File: src/rtl/cpu_pkg.sv
// Shared definitions for the fetch front end.
// Provides default memory geometry, the HALT opcode, the opcode field slice
// and the fetch sequencer state type. Vectors use [0:N-1], bit 0 = MSB.
package cpu_pkg;

  localparam int unsigned PC_W   = 9;   // 512-word instruction memory
  localparam int unsigned INST_W = 16;
  localparam int unsigned PERF_W = 16;

  // Opcode occupies the top nibble: inst[OPC_HI:OPC_LO] with bit 0 = MSB.
  localparam int unsigned OPC_HI = 0;
  localparam int unsigned OPC_LO = 3;

  localparam logic [0:3] OP_HALT = 4'hF;

  typedef enum logic {
    StRun,
    StHalt
  } fetch_state_t;

endpackage

File: src/rtl/inst_hold_buf.sv
// One-entry instruction/pc stall buffer plus the decode-side output mux.
// Ports:
//   i_ck, i_rst      clock, asynchronous active-high reset
//   i_run            sequencer is in RUN; outputs forced idle otherwise
//   i_capture        load i_f_inst/i_f_pc into the buffer
//   i_clear          drop the buffered entry (release or redirect)
//   i_f_valid        in-flight read is valid
//   i_f_inst/i_f_pc  in-flight instruction and its address
//   o_hold_valid     buffer holds an entry
//   o_valid/o_inst/o_pc  instruction presented to decode
module inst_hold_buf #(
  parameter int unsigned PC_W   = cpu_pkg::PC_W,
  parameter int unsigned INST_W = cpu_pkg::INST_W
) (
  input  logic              i_ck,
  input  logic              i_rst,
  input  logic              i_run,
  input  logic              i_capture,
  input  logic              i_clear,
  input  logic              i_f_valid,
  input  logic [0:INST_W-1] i_f_inst,
  input  logic [0:PC_W-1]   i_f_pc,
  output logic              o_hold_valid,
  output logic              o_valid,
  output logic [0:INST_W-1] o_inst,
  output logic [0:PC_W-1]   o_pc
);

  logic              r_valid;
  logic [0:INST_W-1] r_inst;
  logic [0:PC_W-1]   r_pc;

  always_ff @(posedge i_ck or posedge i_rst) begin
    if (i_rst) begin
      r_valid <= 1'b0;
      r_inst  <= '0;
      r_pc    <= '0;
    end else if (i_clear) begin
      r_valid <= 1'b0;
    end else if (i_capture) begin
      r_valid <= 1'b1;
      r_inst  <= i_f_inst;
      r_pc    <= i_f_pc;
    end
  end

  // Held entry takes precedence over the live memory read.
  always_comb begin
    o_valid = 1'b0;
    o_inst  = '0;
    o_pc    = '0;
    if (i_run) begin
      if (r_valid) begin
        o_valid = 1'b1;
        o_inst  = r_inst;
        o_pc    = r_pc;
      end else if (i_f_valid) begin
        o_valid = 1'b1;
        o_inst  = i_f_inst;
        o_pc    = i_f_pc;
      end
    end
  end

  assign o_hold_valid = r_valid;

endmodule

File: src/rtl/fetch_ctrl.sv
// Instruction-fetch sequencer: owns the PC, pairs registered memory data with
// its address, presents a valid/stall stream to decode, yields to data loads,
// redirects on taken branches and stops on HALT.
// Ports:
//   ck, rst            clock, asynchronous active-high reset
//   mem_load           memory port used by a data load this edge
//   inst               registered instruction, mem[pc] from the previous edge
//   stall              decode not ready
//   br_taken/br_target single-cycle redirect
//   pc                 fetch address (registered)
//   inst_valid/inst_out/inst_pc  instruction to decode
//   halted             HALT accepted
//   fetch_cnt/bubble_cnt  saturating counters, only with FETCH_CTRL_PERF_EN
module fetch_ctrl #(
  parameter int unsigned PC_W     = cpu_pkg::PC_W,
  parameter int unsigned INST_W   = cpu_pkg::INST_W,
  parameter int unsigned RESET_PC = 0
) (
  input  logic              ck,
  input  logic              rst,
  input  logic              mem_load,
  input  logic [0:INST_W-1] inst,
  input  logic              stall,
  input  logic              br_taken,
  input  logic [0:PC_W-1]   br_target,
  output logic [0:PC_W-1]   pc,
  output logic              inst_valid,
  output logic [0:INST_W-1] inst_out,
  output logic [0:PC_W-1]   inst_pc,
  output logic              halted
`ifdef FETCH_CTRL_PERF_EN
  ,
  output logic [15:0]       fetch_cnt,
  output logic [15:0]       bubble_cnt
`endif
);

  import cpu_pkg::*;

  fetch_state_t    r_state;
  logic [0:PC_W-1] r_pc;
  logic [0:PC_W-1] r_f_pc;
  logic            r_f_valid;

  logic w_run;
  logic w_hold_valid;
  logic w_accept;
  logic w_halt_acc;
  logic w_capture;
  logic w_hold_clr;

  assign w_run = (r_state == StRun);

  inst_hold_buf #(
    .PC_W   (PC_W),
    .INST_W (INST_W)
  ) u_hold (
    .i_ck         (ck),
    .i_rst        (rst),
    .i_run        (w_run),
    .i_capture    (w_capture),
    .i_clear      (w_hold_clr),
    .i_f_valid    (r_f_valid),
    .i_f_inst     (inst),
    .i_f_pc       (r_f_pc),
    .o_hold_valid (w_hold_valid),
    .o_valid      (inst_valid),
    .o_inst       (inst_out),
    .o_pc         (inst_pc)
  );

  assign w_accept   = inst_valid & ~stall;
  assign w_halt_acc = w_accept & (inst_out[OPC_HI:OPC_LO] == OP_HALT);
  // A redirect on the same edge wins over capture; the live read is stale then.
  assign w_capture  = w_run & ~br_taken & ~w_hold_valid & r_f_valid & stall;
  assign w_hold_clr = w_run & w_hold_valid & (br_taken | ~stall);

  always_ff @(posedge ck or posedge rst) begin
    if (rst) begin
      r_state   <= StRun;
      r_pc      <= PC_W'(RESET_PC);
      r_f_pc    <= '0;
      r_f_valid <= 1'b0;
    end else if (r_state == StRun) begin
      if (br_taken) begin
        r_pc      <= br_target;
        r_f_valid <= 1'b0;
      end else if (w_halt_acc) begin
        r_state   <= StHalt;
        r_f_valid <= 1'b0;
      end else if (inst_valid & stall) begin
        // Covers both capture and holding: the read made this edge is dropped.
        r_f_valid <= 1'b0;
      end else if (mem_load) begin
        r_f_valid <= 1'b0;
      end else begin
        r_f_valid <= 1'b1;
        r_f_pc    <= r_pc;
        r_pc      <= r_pc + 1'b1;
      end
    end
  end

  assign pc     = r_pc;
  assign halted = ~w_run;

`ifdef FETCH_CTRL_PERF_EN
  logic [15:0] r_fetch_cnt;
  logic [15:0] r_bubble_cnt;

  always_ff @(posedge ck or posedge rst) begin
    if (rst) begin
      r_fetch_cnt  <= '0;
      r_bubble_cnt <= '0;
    end else begin
      if (w_accept && (r_fetch_cnt != 16'hFFFF)) begin
        r_fetch_cnt <= r_fetch_cnt + 16'd1;
      end
      if (w_run && !inst_valid && (r_bubble_cnt != 16'hFFFF)) begin
        r_bubble_cnt <= r_bubble_cnt + 16'd1;
      end
    end
  end

  assign fetch_cnt  = r_fetch_cnt;
  assign bubble_cnt = r_bubble_cnt;
`endif

endmodule

File: config.mk
export PLATFORM = asap7
export DESIGN_NAME = fetch_ctrl
export DESIGN_NICKNAME = d
export VERILOG_FILES = /design/src/rtl/cpu_pkg.sv /design/src/rtl/inst_hold_buf.sv /design/src/rtl/fetch_ctrl.sv
export SDC_FILE = /design/constraint.sdc
export NUM_CORES = 1
export LEC_CHECK = 0
export BUFFER_PORTS_ARGS = -buffer_cell BUFx4_ASAP7_75t_R
export CELL_PAD_IN_SITES_DETAIL_PLACEMENT = 0
export CELL_PAD_IN_SITES_GLOBAL_PLACEMENT = 2
export CORE_ASPECT_RATIO = 1.1
export CORE_MARGIN = 1
export CORE_UTILIZATION = 36
export CORNER = TC
export DETAILED_ROUTE_END_ITERATION = 8
export PLACE_DENSITY = 0.84
export SLEW_MARGIN = 15
export SYNTH_ARGS = -nofsm -noshare
export SYNTH_HDL_FRONTEND = slang
export SYNTH_SLANG_ARGS = --single-unit
File: constraint.sdc
# times in ps, capacitances in fF
create_clock -name ck -period 370 [get_ports ck]
set_clock_uncertainty 20 [all_clocks]
set_input_delay 74 -clock ck [delete_from_list [all_inputs] [get_ports ck]]
set_output_delay 74 -clock ck [all_outputs]
set_load 1 [all_outputs]
After elaboration in Yosys (flattened, before gate mapping)

Cells that the tools add are included.

Register bits after elaboration: 46
Bits of input ports: 30
Output and inout bits: 36
Logic and storage cells: 56

$add $sub $neg: 1
Equal/unequal tests: 4
Muxes and demuxes: 22
Bitwise gates (word level): 18
Reductions and logical operators: 4

Operators with widths:

| kind                                                  | number |
|---|---|
| 2-to-1 mux 9 bit                                      | 7 |
| 2-to-1 mux 16 bit                                     | 3 |
| 2-to-1 mux 1 bit                                      | 12 |
| adder 9 x 1 -> 9 bit, second input constant           | 1 |
| AND 1 bit                                             | 9 |
| NOT 1 bit                                             | 8 |
| AND reduction 5 bit                                   | 1 |
| equality test 4 bit, second input constant            | 1 |
| inequality test 2 bit, second input constant          | 2 |
| AND reduction 4 bit                                   | 1 |
| inequality test 2 x 1 -> 1 bit, second input constant | 1 |
| AND reduction 2 bit                                   | 1 |
| nonzero test 2 bit                                    | 1 |
| bitwise OR 1 bit                                      | 1 |

Logic depth before layout (Yosys ltp)

Gate-level depths: netlist of run 1.

Depth after elaboration: 8
Mapped depth: 8
Depth with buffers taken out: 6

Cells and area by module

A second synthesis of run 1 with hierarchy kept.

Cells, all modules: 302
Area, all modules: 40.255 um^2

Modules (own cells, without submodules):

| module        | times used | cells each | area each (um^2) | sequential area each (um^2) |
|---|---|---|---|---|
| inst_hold_buf | 1          | 175        | 23.343           | 9.856 |
| fetch_ctrl    | 1          | 127        | 16.913           | 7.582 |

Worst setup path before layout of run 1

OpenSTA, ideal clock, no wires.

Path kind: register to output
From: register r_state
To: output port inst_pc[0] (netlist bit)
Arrival time: 220.3 ps
Required time: 276.0 ps
Setup slack: 55.7 ps
Stages on the path, launching flop included: 5
Path buffers: 2
Cells stage by stage: DFFASRHQNx1 BUFx2 BUFx2 NAND2x1 OAI22x1

Cells in the longest elaborated chain, start to end: 1

Ends and longest elaborated chain:

| element                | line                | source |
|---|---|---|
| from (decl)            | fetch_ctrl.sv:40    | `fetch_state_t r_state;` |
| from (signal assigned) | fetch_ctrl.sv:80    | `r_state <= StRun;` |
| from (signal assigned) | fetch_ctrl.sv:89    | `r_state <= StHalt;` |
| 2-to-1 mux 9 bit       | inst_hold_buf.sv:52 | `if (i_run) begin` |
| to (decl)              | fetch_ctrl.sv:29    | `output logic [0:PC_W-1] inst_pc,` |

Every way passes these cells.

Worst setup path after layout of run 1

From: register u_hold.r_valid, in the netlist u_hold.o_hold_valid
To: output port inst_out[2] (netlist bit)

Cells in the longest elaborated chain, start to end: 2

Ends and longest elaborated chain:

| element                | line                | source |
|---|---|---|
| from (decl)            | inst_hold_buf.sv:29 | `logic r_valid;` |
| from (signal assigned) | inst_hold_buf.sv:35 | `r_valid <= 1'b0;` |
| from (signal assigned) | inst_hold_buf.sv:39 | `r_valid <= 1'b0;` |
| from (signal assigned) | inst_hold_buf.sv:41 | `r_valid <= 1'b1;` |
| 2-to-1 mux 16 bit      | inst_hold_buf.sv:53 | `if (r_valid) begin` |
| 2-to-1 mux 16 bit      | inst_hold_buf.sv:52 |  |
| to (decl)              | fetch_ctrl.sv:28    | `output logic [0:INST_W-1] inst_out,` |

Every way passes these cells.

==> summary.md, run 1 <==
| Metric | Value |
|---|---|
| Post-DP HPWL | `628 um` |
| Comb pwr share | `31.4%` |
| CTS tree | `built` |
| Final Slew Violations | `0` |
| Die area | `153 um2` |
| DRT Wirelength | `877 um` |
| Gate count of the mapped netlist | `265` |
| Worst Hold Class | `in2reg` |
| # clock sinks | `46` |
| Clock Tree Root | `BUFx2` |
| Fin crit share | `97.7%` |
| CP max stage delay | `88 ps` |
| CTS buffer count | `5` |
| Util after Layout | `49.4%` |
| Least-Margin Pin Slew | `207 ps` |
| Largest net degree at the start of global routing | `47` |
| Arr. time, crit path | `268 ps` |
| RSZ-0062 raised after global routing | `false` |
| Total Nets Final | `419` |
| Slowest CP cell | `DFFASRHQNx1` |
| Grt total ovfl | `0` |
| FILL cells | `570` |
| I/O pins | `66` |
| Clock power frac | `17.7%` |
| Post-synth cell types | `35` |
| Top delay family on crit path | `flip-flops` |
| Chip height | `12.9 um` |
| Hold Path Depth | `2` |
| DR WL/cell | `1.87 um` |
| Multi-input logic area | `18.4 um2` |
| Switching pwr | `124 uW` |
| Register area | `17.4 um2` |
| Post-Syn Area | `38.7 um2` |
| PD cells | `7460 nW/um2` |
| Initial DRC Count | `52` |
| Post-synthesis average cell area | `0.146 um2` |
| Routed vias | `3062` |
| Syn-to-layout area delta | `32.1%` |
| Internal power | `257 uW` |
| Setup-failing EPs final | `0` |
| F_max | `2770 MHz` |
| Max-Cap Viols | `0` |
| WP depth | `4` |
| Post-DRT Antenna Nets | `0` |
| Port bufs | `65` |
| RD Place Congestion | `0.509` |
| Reg2reg path depth | `8` |
| Starting Density | `37.4%` |
| Primary FF master, synth | `DFFASRHQNx1` |
| Crit path cell chain | `BUFx3 -> AND3x4 -> AO32x1 -> BUFx4f` |
| Rows | `39` |
| Vias per cell | `6.54` |
| H-tree depth | `2` |
| CP Data Required Time | `276 ps` |
| Power after layout | `381 uW` |
| # DRC | `0` |
| Die width | `11.9 um` |
| First-pass GRT wire length | `1400 um` |
| WP buf/inv | `2` |
| Part of the power in registers | `50.8%` |
| Worst-Skew Late Latency | `56 ps` |
| Synth async-reset ratio | `100%` |
| TritonRoute pass-1 iters | `3` |
| Switching Share | `32.6%` |
| Core footprint | `103 um2` |
| Leakage | `0.0408 uW` |
| Yosys warns | `1` |
| Peak supply drop | `1.97 mV` |
| Status | `finished, final reports clean` |
| Post-layout min period | `361 ps` |
| CTS Hold Bufs | `0` |
| Setup_tns | `0 ps` |
| Total GRT Usage | `7.08%` |
| Vias in the first global route | `2853` |
| Crit start category | `register` |
| Post-synthesis sequential area ratio | `45.1%` |
| Share of cells above drive strength 1 | `42.3%` |
| Rel. slew slack | `35.3%` |
| Crit-path max FO | `7` |
| Hold Fails Final Rpt | `0` |
| Seq cells post-synth | `46` |
| Worst setup EP type | `output pin` |
| Ant. Diodes | `0` |
| Clk pin slew, worst setup/hold paths | `43 ps` |
| Setup CP Type | `reg2out` |
| CTS Buffer Depth | `2` |
==> metrics by stage <==
stage / hold WS [ps] / cell area (um2) / worst slack [ps] / instances
6_report: 19.8 / 51.1 / 8.50 / 468
5_1_grt: 15.3 / 51.1 / 0.600 / 468
4_1_cts: 18.0 / 50.2 / 0.552 / 463
3_5_place_dp: 40.7 / 48.5 / 18.7 / 445
3_3_place_gp: 40.2 / 48.5 / 22.7 / 445
2_1_floorplan: 38.6 / 40.7 / 55.7 / 310
==> cells in the mapped netlist, types with 6 or more instances <==
master	n	area (um2)
INVx1	30	1.31
AOI21x1	10	1.17
OR3x1	10	0.875
OR2x2	16	1.40
NAND2x1	18	1.57
NOR2x1	6	0.525
DFFASRHQNx1	46	17.4
OA21x2	25	2.55
AND3x1	11	0.962
OAI22x1	9	1.31
BUFx2	9	0.656
AO32x1	17	1.98
AO21x1	11	0.962
AND2x2	14	1.22
==> power groups by stage <==
stage	registers (uW)	logic, uW	clock network (uW)
3_3_place_gp	199	114	0
6_report	194	120	67.6
5_1_grt	196	127	73.0
3_5_place_dp	199	114	0
2_1_floorplan	196	81.6	0
4_1_cts	194	118	69.0
==> per-layer routing <==
metal / track usage (%) / routed length [um] / share of wire, %
M7: 0 / 0 / 0
M6: 0 / 0 / 0
M5: 2.55 / 37 / 4.2
M4: 1.74 / 65 / 7.4
M3: 14.2 / 440 / 50
M2: 16.3 / 334 / 38
==> path summary, 6_finish.rpt <==
kind,startpoint,end,slack (ps)
worst min-delay path,inst[1],u_hold.r_inst[1]$_DFFE_PP0P_,20
max in group asynchronous,rst,r_f_pc[6]$_DFFE_PP0P_,240
min in group asynchronous,rst,u_hold.r_pc[1]$_DFFE_PP0P_,43
worst max register to register,u_hold.o_hold_valid$_DFFE_PP0P_,pc[5]$_DFFE_PP0P_,17
worst min register to register,u_hold.r_pc[3]$_DFFE_PP0P_,u_hold.r_pc[3]$_DFFE_PP0P_,37
worst max-delay path,u_hold.o_hold_valid$_DFFE_PP0P_,inst_out[2],9
==> cell type report <==
| class | count | share of cell area (%) |
|---|---|---|
| sequential | 46 | 34.1 |
| clock buffer | 7 | 0.998 |
| multi-input combinational | 173 | 36.0 |
| tap | 78 | 4.45 |
| timing repair buffer | 85 | 17.4 |
| tie | 46 | 3.93 |
| clock inverter | 1 | 0.143 |
| inverter | 32 | 2.97 |
==> repair_timing <==
item                       CTS  global route
cloned                       1             2
pin swaps                    0            14
setup buffers                9             3
setup endpoints to repair   23            23
resized for setup            6            23
==> state kept, by name, indices dropped and copies added, names as in the netlist <==
signal / flops
u_hold.o_hold_valid: 1
r_state: 1
pc: 9
r_f_pc: 9
u_hold.r_pc: 9
r_f_valid: 1
u_hold.r_inst: 16
==> cells in the final DEF (no fill, tap or decap), drive strengths merged, types with 7 or more instances in the layout <==
cell type / instances
BUF: 92
DFFASRHQN: 46
TIEHI: 46
INV: 33
OA21: 25
NAND2: 19
AO32: 17
OR2: 16
AND2: 14
AND3: 12
AO21: 11
OR3: 11
AOI21: 10
OAI22: 9
NOR2: 7
==> cells by family (layout without fill, tap and decap cells) <==
| group | after synthesis | in the layout | share of synthesized area (%) |
|---|---|---|---|
| compound gates | 86 | 86 | 26.3 |
| flops | 46 | 46 | 45.1 |
| buf+inv | 47 | 125 | 8.40 |
| other cells | 1 | 46 | 0.113 |
| simple gates | 85 | 87 | 20.1 |
Power figures use the tool's default switching activity.
==> run 2: changes to the inputs <==
--- a/config.mk
+++ b/config.mk
@@ -14,6 +14,7 @@
 export CORNER = TC
 export DETAILED_ROUTE_END_ITERATION = 8
 export PLACE_DENSITY = 0.84
+export SETUP_SLACK_MARGIN = 50.0
 export SLEW_MARGIN = 15
 export SYNTH_ARGS = -nofsm -noshare
 export SYNTH_HDL_FRONTEND = slang
==> run 2 against run 1 <==
Net effect:
- first-iteration DRC count increased by 29%
- worst setup slack got worse by 0.51 ps
- via count increased by 1.6%
- critical path type unchanged
- largest power group unchanged
- highest routed layer unchanged
==> summary.md, run 2 (same netlist as run 1, synthesis figures left out) <==
| Metric | Value |
|---|---|
| Grt total ovfl | `0` |
| Share of cells above drive strength 1 | `46.5%` |
| Total Nets Final | `433` |
| Crit start category | `register` |
| Leakage | `0.0452 uW` |
| Worst-Skew Late Latency | `58 ps` |
| Core footprint | `103 um2` |
| Worst setup EP type | `output pin` |
| Top reg by flops | `u_hold.r_inst` |
| Die area | `153 um2` |
| DR WL/cell | `1.89 um` |
| Power after layout | `392 uW` |
| Peak supply drop | `1.95 mV` |
| RD Place Congestion | `0.509` |
| Clock Tree Root | `BUFx2` |
| # clock sinks | `46` |
| Post-DP HPWL | `628 um` |
| CP Data Required Time | `276 ps` |
| CTS Hold Bufs | `0` |
| TritonRoute pass-1 iters | `3` |
| Rel. slew slack | `34.5%` |
| Routed vias | `3111` |
| Post-DRT Antenna Nets | `0` |
| Final setup margin | `8.00 ps` |
| Vias per cell | `6.45` |
| Max-Cap Viols | `0` |
| Vias in the first global route | `2969` |
| # DRC | `0` |
| I/O pins | `66` |
| Status | `finished, final reports clean` |
| Fin crit share | `97.8%` |
| CTS buffer count | `5` |
| Least-Margin Pin Slew | `210 ps` |
| Die width | `11.9 um` |
| RSZ-0062 raised after global routing | `true` |
| Total GRT Usage | `7.38%` |
| Port bufs | `65` |
| Largest register FFs | `16` |
| Setup CP Type | `reg2out` |
| Pre-CTS WS | `18.7 ps` |
| Starting Density | `37.4%` |
| Ant. Diodes | `0` |
| Final Slew Violations | `0` |
| Initial DRC Count | `67` |
| First-pass GRT wire length | `1460 um` |
| CTS Buffer Depth | `2` |
| F_max | `2760 MHz` |
| Hold Fails Final Rpt | `0` |
| DRT Wirelength | `910 um` |
| Syn-to-layout area delta | `38.5%` |
| PD cells | `7320 nW/um2` |
| H-tree depth | `2` |
| Worst Hold Class | `in2reg` |
| Commonest non-fill, non-tap cells in the layout | `DFFASRHQNx1 (46), TIEHIx1 (46), BUFx4 (39)` |
| Setup-failing EPs final | `0` |
| Arr. time, crit path | `268 ps` |
| Largest net degree at the start of global routing | `47` |
| Setup_tns | `0 ps` |
| CTS tree | `built` |
| Post-layout min period | `362 ps` |
| Chip height | `12.9 um` |
| Clk pin slew, worst setup/hold paths | `44 ps` |
| Rows | `39` |
| Crit-path max FO | `7` |
==> run 2: changes by cell type in the layout (fill, tap and decap cells not counted), moves of 2 or more <==
cell     previous run  this run
AND2x2             14        11
AND2x4              0         3
AO21x1             11         9
AO21x2              0         2
BUFx3              15        24
BUFx4              46        39
BUFx4f             19        22
BUFx6f              4        14
NAND2x1            18        12
NAND2x2             1         7
==> run 2: stage by stage <==
stage / cell area [um2] / instances / util [%] / hold WS, ps
final: 53.6 / 482 / 51.8 / 18.7
after global routing: 53.6 / 482 / 51.8 / 14.5
after CTS: 53.0 / 480 / 51.2 / 18.2
after detailed placement: 48.5 / 445 / 46.9 / 40.7
after global placement: 48.5 / 445 / 46.9 / 40.2
after floorplan: 40.7 / 310 / - / 38.6
==> run 2: routing by layer <==
layer	vias to the layer above	global-route usage, %	routed length, um
M3	179	14.9	460
M1	1165	-	-
M4	50	1.74	73
M5	0	2.44	36
M2	1717	17.1	339
M7	-	0	0
M6	0	0	0
==> run 2: layout make-up <==
type                            count  area (um2)
Clock buffer                        7       0.510
Clock inverter                      1      0.0729
Fill cell                         569        49.9
Inverter                           32        1.52
Multi-Input combinational cell    173        19.1
Sequential cell                    46        17.4
Tap cell                           78        2.27
Tie cell                           46        2.01
Timing Repair Buffer               99        10.7
==> run 2: where the power goes <==
| group | leakage [uW] | switching, uW | total, uW | internal (uW) |
|---|---|---|---|---|
| clock | 0.000554 | 48.1 | 68.3 | 20.2 |
| combinational | 0.0362 | 55.5 | 129 | 73.9 |
| sequential | 0.00838 | 25.1 | 195 | 170 |
| total | 0.0452 | 129 | 392 | 264 |
==> run 2: worst paths after layout <==
kind | from | to | slack [ps] | depth (start not counted)
worst max-delay path | u_hold.o_hold_valid$_DFFE_PP0P_ | inst_out[2] | 8 | 4
worst min-delay path | inst[1] | u_hold.r_inst[1]$_DFFE_PP0P_ | 19 | 2
worst max register to register | u_hold.o_hold_valid$_DFFE_PP0P_ | pc[5]$_DFFE_PP0P_ | 18 | 10
worst min register to register | u_hold.r_pc[3]$_DFFE_PP0P_ | u_hold.r_pc[3]$_DFFE_PP0P_ | 37 | 1
max in group asynchronous | rst | pc[6]$_DFFE_PP0P_ | 239 | 2
min in group asynchronous | rst | u_hold.r_pc[1]$_DFFE_PP0P_ | 42 | 2
==> run 2: worst max-delay path, stage by stage, from the launching register on <==
cell and delay (ps):
DFFASRHQNx1 88, BUFx3 34, AND3x4 31, AO32x1 36, BUFx4f 21
==> run 2: timing repair <==
| item | 4_1_cts | 5_1_grt |
|---|---|---|
| pin swaps | 24 | 13 |
| gates resized for setup | 48 | 15 |
| gates cloned | 6 | 1 |
| setup buffers | 21 | 1 |
| setup endpoints to repair | 69 | 45 |
==> run 3: changes to the inputs <==
--- a/config.mk
+++ b/config.mk
@@ -5,6 +5,7 @@
 export SDC_FILE = /design/constraint.sdc
 export NUM_CORES = 1
 export LEC_CHECK = 0
+export ABC_AREA = 1
 export BUFFER_PORTS_ARGS = -buffer_cell BUFx4_ASAP7_75t_R
 export CELL_PAD_IN_SITES_DETAIL_PLACEMENT = 0
 export CELL_PAD_IN_SITES_GLOBAL_PLACEMENT = 2
@@ -13,7 +14,7 @@
 export CORE_UTILIZATION = 36
 export CORNER = TC
 export DETAILED_ROUTE_END_ITERATION = 8
-export PLACE_DENSITY = 0.84
+export PLACE_DENSITY = 0.85
 export SETUP_SLACK_MARGIN = 50.0
 export SLEW_MARGIN = 15
 export SYNTH_ARGS = -nofsm -noshare
==> run 3 against run 2 <==
Net effect:
- sequential share of layout area fell by 0.99 points
- largest cell class unchanged
- area after synthesis rose by 0.26%
- sequential power rose by 9%
==> summary.md, run 3 <==
| Metric | Value |
|---|---|
| Status | `finished, final reports clean` |
| Initial DRC Count | `35` |
| Total GRT Usage | `6.85%` |
| Peak supply drop | `2.80 mV` |
| Vias in the first global route | `2866` |
| Switching Share | `34.1%` |
| Max-Cap Viols | `0` |
| CTS Hold Bufs | `0` |
| Routed vias | `2959` |
| GR Layer Usage M3 | `13.8%` |
| Ant. Diodes | `0` |
| Largest register FFs | `16` |
| Most frequent cells after synthesis | `INVx1 (48), DFFASRHQNx1 (46), NOR2x1 (34)` |
| Vias per cell | `5.89` |
| WP depth | `5` |
| Die area | `153 um2` |
| FF-to-FF End | `pc[1]$_DFFE_PP0P_` |
| Top delay family on crit path | `buffers and inverters` |
| Placed cell areas | `48.8 um2` |
| Final Slew Violations | `0` |
| Commonest non-fill, non-tap cells in the layout | `INVx1 (47), DFFASRHQNx1 (46), TIEHIx1 (46)` |
| Internal power | `329 uW` |
| Crit-path max FO | `6` |
| Post-synth cell types | `28` |
| Synth top area cells | `DFFASRHQNx1 (45%), NOR2x1 (7.7%), AO21x1 (7.2%), AO32x1 (6.3%), OAI21x1 (6.0%)` |
| Setup-failing EPs final | `0` |
| GRT Max-Usage Layer | `M2` |
| Post-DP HPWL | `543 um` |
| Starting Density | `36.6%` |
| PD cells | `9040 nW/um2` |
| CP max stage delay | `64 ps` |
| Rel. slew slack | `35.3%` |
| First-pass GRT wire length | `1370 um` |
| Seq cells post-synth | `46` |
| Post-synthesis sequential area ratio | `44.9%` |
| Syn-to-layout area delta | `42.5%` |
| F_max | `2880 MHz` |
| I/O pins | `66` |
| DR WL/cell | `1.66 um` |
| CTS buffer count | `5` |
| Hold WS | `19.8 ps` |
| Hold Path Depth | `3` |
| Fin cells | `502` |
| Post-synthesis average cell area | `0.138 um2` |
| Gate count of the mapped netlist | `282` |
| # DRC | `0` |
| Primary FF master, synth | `DFFASRHQNx1` |
| FF-to-FF Start | `u_hold.o_hold_valid$_DFFE_PP0P_` |
| Core footprint | `106 um2` |
| Post-DRT Antenna Nets | `0` |
| Post-Syn Area | `38.8 um2` |
| Worst setup EP type | `output pin` |
| Port bufs | `65` |
| Placed cells | `462` |
| Die width | `11.9 um` |
| R2R setup slack | `35 ps` |
| CTS Buffer Depth | `2` |
| Top reg by flops | `u_hold.r_inst` |
| Global-route track usage on M4 | `2.40%` |
| H-tree depth | `2` |
| Comb pwr share | `38.1%` |
| Chip height | `12.9 um` |
| Worst Hold Class | `in2reg` |
| Share of cells above drive strength 1 | `35.5%` |
| Most common cell in the synthesized netlist | `INVx1` |
| FILL cells | `604` |
| Worst hold start | `br_target[7]` |
| Clock power frac | `19.4%` |
| WP buf/inv | `3` |
| DRT Wirelength | `834 um` |
| Clk pin slew, worst setup/hold paths | `27 ps` |
| TritonRoute pass-1 iters | `3` |
| CTS tree | `built` |
| CP Data Required Time | `276 ps` |
| Grt total ovfl | `0` |
| Total Nets Final | `451` |
| Arr. time, crit path | `253 ps` |
| RD Place Congestion | `0.519` |
| Slowest CP cell | `DFFASRHQNx1` |
| Worst-Skew Late Latency | `58 ps` |
| Setup_tns | `0 ps` |
| Largest net degree at the start of global routing | `51` |
| Leakage | `0.0441 uW` |
| Final instance area | `55.3 um2` |
| Fin crit share | `93.7%` |
| RSZ-0062 raised after global routing | `true` |
| GRT M2 Usage | `15.4%` |
| Most common cell after layout, fill and taps aside | `INVx1` |
| Yosys warns | `1` |
| Leading area contributor after synthesis | `DFFASRHQNx1` |
| Rows | `40` |
| Part of the power in registers | `42.5%` |
| Least-Margin Pin Slew | `207 ps` |
| Synth async-reset ratio | `100%` |
| Post-layout min period | `347 ps` |
| Most used cell, CP | `BUFx6f` |
| Clock Tree Root | `BUFx4` |
| Crit path cell chain | `BUFx6f -> AND3x4 -> BUFx6f -> AO32x1 -> BUFx4f` |
| # clock sinks | `46` |
| Synth top area share | `44.9%` |
| WHS Endpoint | `pc[7]$_DFFE_PP0P_` |
| Reg2reg path depth | `13` |
| Hold Fails Final Rpt | `0` |
| Crit start category | `register` |
| Setup CP Type | `reg2out` |
| Switching pwr | `170 uW` |
## run 3: cell types whose count changed in the layout (fill, tap and decap cells not counted), sizes merged, moves of 5 or more
cell,before,now
AND2,14,3
AND3,12,2
AO21,11,33
INV,33,53
NAND2,19,24
NAND3,0,5
NOR2,7,34
OA21,25,5
OAI21,3,20
OAI22,9,0
OR2,16,3
OR3,11,1
## run 3: logic make-up (layout without fill, tap and decap cells)
kind of cell / Yosys count / count (layout) / share of synthesized area (%)
buf+inv: 67 / 162 / 10.1
other cells: 1 / 46 / 0.113
flops: 46 / 46 / 44.9
compound gates: 94 / 94 / 26.1
simple gates: 74 / 74 / 18.7
## run 3: through the flow
stage	setup WS, ps	power, uW	utilization [%]
4_1_cts	17.8	493	50.2
5_1_grt	12.5	521	52.1
3_5_place_dp	29.3	380	45.9
6_report	23.4	500	52.1
3_3_place_gp	38.2	378	45.9
2_1_floorplan	54.3	335	-
## run 3: worst max path at each step
stage,from,end
2_1_floorplan,u_hold.o_hold_valid$_DFFE_PP0P_,r_f_pc[0]$_DFFE_PP0P_
3_3_place_gp,u_hold.o_hold_valid$_DFFE_PP0P_,r_f_pc[7]$_DFFE_PP0P_
3_5_place_dp,u_hold.o_hold_valid$_DFFE_PP0P_,r_f_pc[5]$_DFFE_PP0P_
4_1_cts,u_hold.o_hold_valid$_DFFE_PP0P_,inst_pc[3]
5_1_grt,u_hold.o_hold_valid$_DFFE_PP0P_,inst_pc[3]
6_report,u_hold.o_hold_valid$_DFFE_PP0P_,inst_pc[3]
## run 3: power groups by stage
stage               Clock, uW  Combinational (uW)  Sequential, uW
floorplan                   0                 122             213
global placement            0                 162             216
detailed placement          0                 163             216
CTS                      99.0                 181             213
global route              104                 201             216
finish                   97.1                 190             212
## run 3: per-layer routing
layer / part of all wire, % / wire length [um]
M7: 0 / 0
M6: 0 / 0
M5: 3.0 / 25
M4: 7.0 / 58
M3: 49 / 412
M2: 41 / 339
## run 3: area by class of cell
cell class | instances | area (um2) | share of cell area [%]
clock inverter | 1 | 0.0729 | 0.132
sequential | 46 | 17.4 | 31.5
multi-input combinational | 168 | 18.8 | 34.0
timing repair inverter | 1 | 0.0875 | 0.158
inverter | 51 | 2.42 | 4.38
tie | 46 | 2.01 | 3.64
tap | 80 | 2.33 | 4.22
timing repair buffer | 102 | 11.2 | 20.2
clock buffer | 7 | 0.919 | 1.66
## run 3: repair_timing
| item | in CTS | in global routing |
|---|---|---|
| setup buffers | 19 | 7 |
| pin swaps | 6 | 36 |
| hold endpoints to repair | 0 | 0 |
| gates cloned | 3 | 3 |
| endpoints found under the setup margin | 42 | 45 |
| resized for setup | 35 | 40 |
## run 3: worst reg2reg max path, delay by kind of cell (launching register included)
family	cells	stage delay, ps
simple gates	4	54
flops	1	62
buf+inv	5	110
compound gates	4	74
